==> config.mk <==
export PLATFORM = asap7
export DESIGN_NAME = regfile_access_ctrl
export DESIGN_NICKNAME = d
export VERILOG_FILES = /design/src/rtl/regfile_access_ctrl_pkg.sv /design/src/rtl/regfile_access_ctrl.sv
export SDC_FILE = /design/constraint.sdc
export NUM_CORES = 1
export LEC_CHECK = 0
export BUFFER_PORTS_ARGS = -buffer_cell BUFx2_ASAP7_75t_R
export CAP_MARGIN = 20
export CORE_MARGIN = 2
export CORE_UTILIZATION = 25
export CORNER = BC
export DETAILED_ROUTE_END_ITERATION = 8
export GPL_TIMING_DRIVEN = 0
export PLACE_DENSITY_LB_ADDON = 0.25
export SYNTH_ARGS = -nofsm -noshare
export SYNTH_HDL_FRONTEND = slang
export SYNTH_SLANG_ARGS = --single-unit
export TNS_END_PERCENT = 5
==> constraint.sdc <==
# times in ps, capacitances in fF
create_clock -name clk -period 190 [get_ports clk]
set_input_delay 19 -clock clk [delete_from_list [all_inputs] [get_ports clk]]
set_output_delay 19 -clock clk [all_outputs]
set_load 1 [all_outputs]
==> src/rtl/regfile_access_ctrl_pkg.sv <==
// Shared defaults, signal levels and FSM encodings for regfile_access_ctrl.
// Holds ADDR_W/DATA_W/DATA_D defaults, HIGH/LOW, ENABLE_/DISABLE_, state_t.
package regfile_access_ctrl_pkg;

  localparam int RF_ADDR_W = 5;
  localparam int RF_DATA_W = 32;
  localparam int RF_DATA_D = 32;

  localparam logic HIGH = 1'b1;
  localparam logic LOW  = 1'b0;

  // Regfile write enable is active low.
  localparam logic ENABLE_  = 1'b0;
  localparam logic DISABLE_ = 1'b1;

  typedef enum logic [2:0] {
    ST_IDLE   = 3'd0,
    ST_WRITE  = 3'd1,
    ST_READ_A = 3'd2,
    ST_READ_B = 3'd3,
    ST_RESP   = 3'd4
  } state_t;

endpackage

==> src/rtl/regfile_access_ctrl.sv <==
// Serialises one write + two reads onto a single-port regfile (2R1W view).
// Ports: clk/reset, req_* request handshake, rsp_* operand handshake,
//   rf_addr/rf_d_in/rf_we_/rf_d_out to the regfile macro.
// Option: define REGFILE_ZERO_REG_EN to hardwire register 0 to zero.
module regfile_access_ctrl
  import regfile_access_ctrl_pkg::*;
#(
  parameter int ADDR_W = RF_ADDR_W,
  parameter int DATA_W = RF_DATA_W,
  parameter int DATA_D = RF_DATA_D
) (
  input  logic              clk,
  input  logic              reset,
  input  logic              req_valid,
  output logic              req_ready,
  input  logic [ADDR_W-1:0] rd_a_addr,
  input  logic [ADDR_W-1:0] rd_b_addr,
  input  logic              wr_en,
  input  logic [ADDR_W-1:0] wr_addr,
  input  logic [DATA_W-1:0] wr_data,
  output logic              rsp_valid,
  input  logic              rsp_ready,
  output logic [DATA_W-1:0] rd_a_data,
  output logic [DATA_W-1:0] rd_b_data,
  output logic [ADDR_W-1:0] rf_addr,
  output logic [DATA_W-1:0] rf_d_in,
  output logic              rf_we_,
  input  logic [DATA_W-1:0] rf_d_out
);

  localparam logic [ADDR_W:0] LIMIT = (ADDR_W+1)'(DATA_D);

  state_t state;
  state_t state_n;

  logic              accept;
  logic [ADDR_W-1:0] a_q;
  logic [ADDR_W-1:0] b_q;
  logic              wen_q;
  logic [ADDR_W-1:0] waddr_q;
  logic [DATA_W-1:0] wdata_q;

  // An address is live when it maps to a real, writable register.
  function automatic logic live(input logic [ADDR_W-1:0] a);
    logic ok;
    ok = ({1'b0, a} < LIMIT);
`ifdef REGFILE_ZERO_REG_EN
    ok = ok && (a != '0);
`endif
    return ok;
  endfunction

  assign req_ready = (state == ST_IDLE) ? HIGH : LOW;
  assign rsp_valid = (state == ST_RESP) ? HIGH : LOW;
  assign accept    = req_valid && req_ready;

  always_ff @(posedge clk) begin
    if (reset) state <= ST_IDLE;
    else       state <= state_n;
  end

  always_comb begin
    state_n = state;
    unique case (state)
      ST_IDLE: begin
        if (accept) state_n = wr_en ? ST_WRITE : ST_READ_A;
      end
      ST_WRITE:  state_n = ST_READ_A;
      ST_READ_A: state_n = ST_READ_B;
      ST_READ_B: state_n = ST_RESP;
      ST_RESP: begin
        if (rsp_ready) state_n = ST_IDLE;
      end
      default:   state_n = ST_IDLE;
    endcase
  end

  always_ff @(posedge clk) begin
    if (reset) begin
      a_q     <= '0;
      b_q     <= '0;
      wen_q   <= LOW;
      waddr_q <= '0;
      wdata_q <= '0;
    end else if (accept) begin
      a_q     <= rd_a_addr;
      b_q     <= rd_b_addr;
      wen_q   <= wr_en;
      waddr_q <= wr_addr;
      wdata_q <= wr_data;
    end
  end

  // Operands are captured at the edge closing each read cycle and
  // then held untouched through RESP.
  always_ff @(posedge clk) begin
    if (reset) begin
      rd_a_data <= '0;
      rd_b_data <= '0;
    end else begin
      if (state == ST_READ_A)
        rd_a_data <= live(a_q) ? rf_d_out : '0;
      if (state == ST_READ_B)
        rd_b_data <= live(b_q) ? rf_d_out : '0;
    end
  end

  // Reset gates the write enable so a write caught mid-flight by
  // reset never lands in the regfile.
  always_comb begin
    rf_addr = '0;
    rf_d_in = '0;
    rf_we_  = DISABLE_;
    unique case (state)
      ST_WRITE: begin
        rf_addr = waddr_q;
        rf_d_in = wdata_q;
        if (wen_q && live(waddr_q) && !reset)
          rf_we_ = ENABLE_;
      end
      ST_READ_A: rf_addr = a_q;
      ST_READ_B: rf_addr = b_q;
      default: begin
        rf_addr = '0;
        rf_d_in = '0;
        rf_we_  = DISABLE_;
      end
    endcase
  end

endmodule

==> results_dict.tcl <==
set metrics [dict create \
    dieArea_um2 442 \
    synth_top_area_frac 0.463 \
    n_antenna_cell 0 \
    cp.arrival_ps 209 \
    dr_total_vias 6714 \
    ys_warn_count 1 \
    clkLatencyLatePin_ps 60 \
    grt_max_degree 17 \
    crit_type "flip-flop to output pin" \
    final_hold_viol_count 0 \
    seq_area_frac_synth 0.463 \
    htreeDepth 4 \
    failed_checks "negative setup slack" \
    via_per_inst 5.91 \
    drt-total-wl_um 2400 \
    clock-root-buffer "BUFx4" \
    hold_depth 4 \
    ir_worst_vdd_mv 7.20 \
    drive_gt1_frac 0.647 \
    io_pins 188 \
    die_width_um 21.0 \
    maxSlewViolCount 0 \
    synth_area_leader_cell "DFFHQNx1" \
    track_usage 0.0638 \
    power_density_mw_per_mm2 27800 \
    place.gp.congestion 0.535 \
    min_period_over_period 1.20 \
    most-common-layout-cells "397 x BUFx2, 116 x INVx1, 115 x DFFHQNx1" \
    layout-area-overhead-vs-synth_pct 57.1 \
    core_um2 284 \
    wire_per_inst_um 2.12 \
    nFillCells 1430 \
    synth_nets 659 \
    max_freq_mhz 4390 \
    synth_area_per_cell_um2 0.126 \
    cts_buffer_depth 2 \
    clkSinkCount 115 \
    first_global_vias 6194 \
    reg2reg_to "a_q[2]" \
    synthCells 575 \
    synth_area_um2 72.4 \
    r2r_cells 7 \
    clkTransAtPathRegs_ps 11 \
    netlist-cell-type-count 22 \
    r2r_start "state[2]" \
    rows 62 \
    die_h_um 21.0 \
    hp-start "reset" \
    numCtsBuffers 17 \
    dr.pass1.iters 3 \
    cts_tree "built" \
    cp.required_ps 171 \
    setup_viol 39 \
    overflow 0 \
    placed_cells 885 \
    min_period_ps 228 \
    hold_path.class "primary input to flip-flop" \
    hold_path_end "state[0]" \
    relSlewSlack 0.858 \
    status "finished with violations" \
    grt_pass1_wl_um 3490 \
    numPortBuffers 186 \
    startpoint_type "flip-flop" \
    cap_violations 0 \
    synth_area_leaders "DFFHQNx1 46%, OA211x2 18%, INVx1 7.1%" \
    drc 0 \
    place_ws_ps 4.45 \
    final_common_cell "BUFx2" \
    leakage_nw 77.5 \
    initialDrtViolationCount 68 \
    worstPathMaxFanout 5 \
    worst_slack_ps -37.7 \
    worstSetupEndpointType "output pin" \
    ys_ff_latch 115 \
    rsz0062_at_grt "yes" \
    dpl.hpwl_um 1720 \
    skew_ps 2.46 \
    initial_core_util 0.255 \
    tightest_slew_ps 45.4 \
    finish.net_count 1083 \
    rrSetupSlack_ps 8 \
    final_cell_count_no_fill 1136 \
    antenna_left 0 \
]
layer usage:
| layer | part of all wire | global-route usage | routed length (µm) | vias to the layer above |
|---|---|---|---|---|
| M1 | - | - | - | 2740 |
| M2 | 0.41 | 0.144 | 997 | 3475 |
| M3 | 0.41 | 0.112 | 986 | 411 |
| M4 | 0.14 | 0.0416 | 329 | 86 |
| M5 | 0.037 | 0.0170 | 90 | 2 |
| M6 | 0 | 0 | 0 | 0 |
| M7 | 0 | 0 | 0 | - |
power breakdown:
| part | internal [mW] | leakage (nW) | switching [mW] |
|---|---|---|---|
| combinational | 0.420 | 52.5 | 0.290 |
| clock | 0.919 | 6.22 | 0.438 |
| sequential | 1.06 | 18.7 | 0.0417 |
repair_timing:
action / CTS / global route
hold endpoints to repair: 115 / 27
endpoints found under the setup margin: 39 / 39
pin swaps: 2 / 1
resized for setup: 63 / 2
setup buffers: 7 / 1
cloned: 4 / 0
hold buffers: 180 / 27
how the worst max path moves through the flow:
| stage | startpoint | to | slack [ps] | cells past startpoint |
|---|---|---|---|---|
| floorplan | state[0] | wdata_q[10] | 30 | 6 |
| global placement | state[2] | rf_d_in[21] | 4 | 7 |
| detailed placement | state[2] | rf_d_in[21] | 4 | 7 |
| CTS | state[2] | rf_d_in[9] | -37 | 7 |
| global route | state[1] | rf_d_in[10] | -47 | 6 |
| finish | state[2] | rf_d_in[10] | -38 | 7 |
registers in the layout, indices dropped and copies added, names as in the netlist:
register / cells
a_q: 5
b_q: 5
rd_a_data: 32
rd_b_data: 32
state: 3
waddr_q: 5
wdata_q: 32
wen_q: 1
metrics by stage:
stage	setup TNS, ps	power [mW]	area (µm²)	util	hold WS [ps]
after CTS	-1331	3.17	112	0.393	0.0189
after detailed placement	0	1.70	89.6	0.316	33.9
final	-1284	3.17	114	0.401	1.23
after global routing	-1625	3.26	114	0.401	0.0378
after global placement	0	1.70	89.6	0.316	33.3
after floorplan	0	1.54	72.4	-	19.9
final cells by class:
type,instances,area (µm²),area share
multi-input cells,293,29.7,0.261
clock buffers,27,6.04,0.0531
plain buffers,50,4.83,0.0424
inverters,117,5.15,0.0453
clock inverters,5,0.481,0.00423
flip-flops and latches,115,33.5,0.295
well taps,124,3.62,0.0318
repair buffers,405,30.4,0.267
synthesized netlist by cell type (all sizes together):
library cell    n
AND2            4
AND3            2
AND4            1
AO21           39
AO32            5
AOI21           1
AOI211          1
BUF            50
DFFHQN        115
INV           117
NAND2           5
NOR2           40
NOR3            1
OA211         112
OR2            46
OR3            35
OR4             1
kinds of logic (layout without fill, tap and decap cells):
kind of cell / Yosys count / after routing / share of synthesized area
AO/OA/AOI/OAI: 158 / 158 / 0.240
buffers and inverters: 167 / 604 / 0.129
flip-flops: 115 / 115 / 0.463
AND/OR/NAND/NOR: 135 / 135 / 0.168
critical path: stages, from the launching register on:
cell,delay [ps]
DFFHQNx1,38
BUFx6f,15
INVx3,5
OR3x1,26
BUFx6f,19
BUFx6f,18
NOR2x1,8
BUFx3,13
No activity file was read; power rests on OpenSTA's default activity.
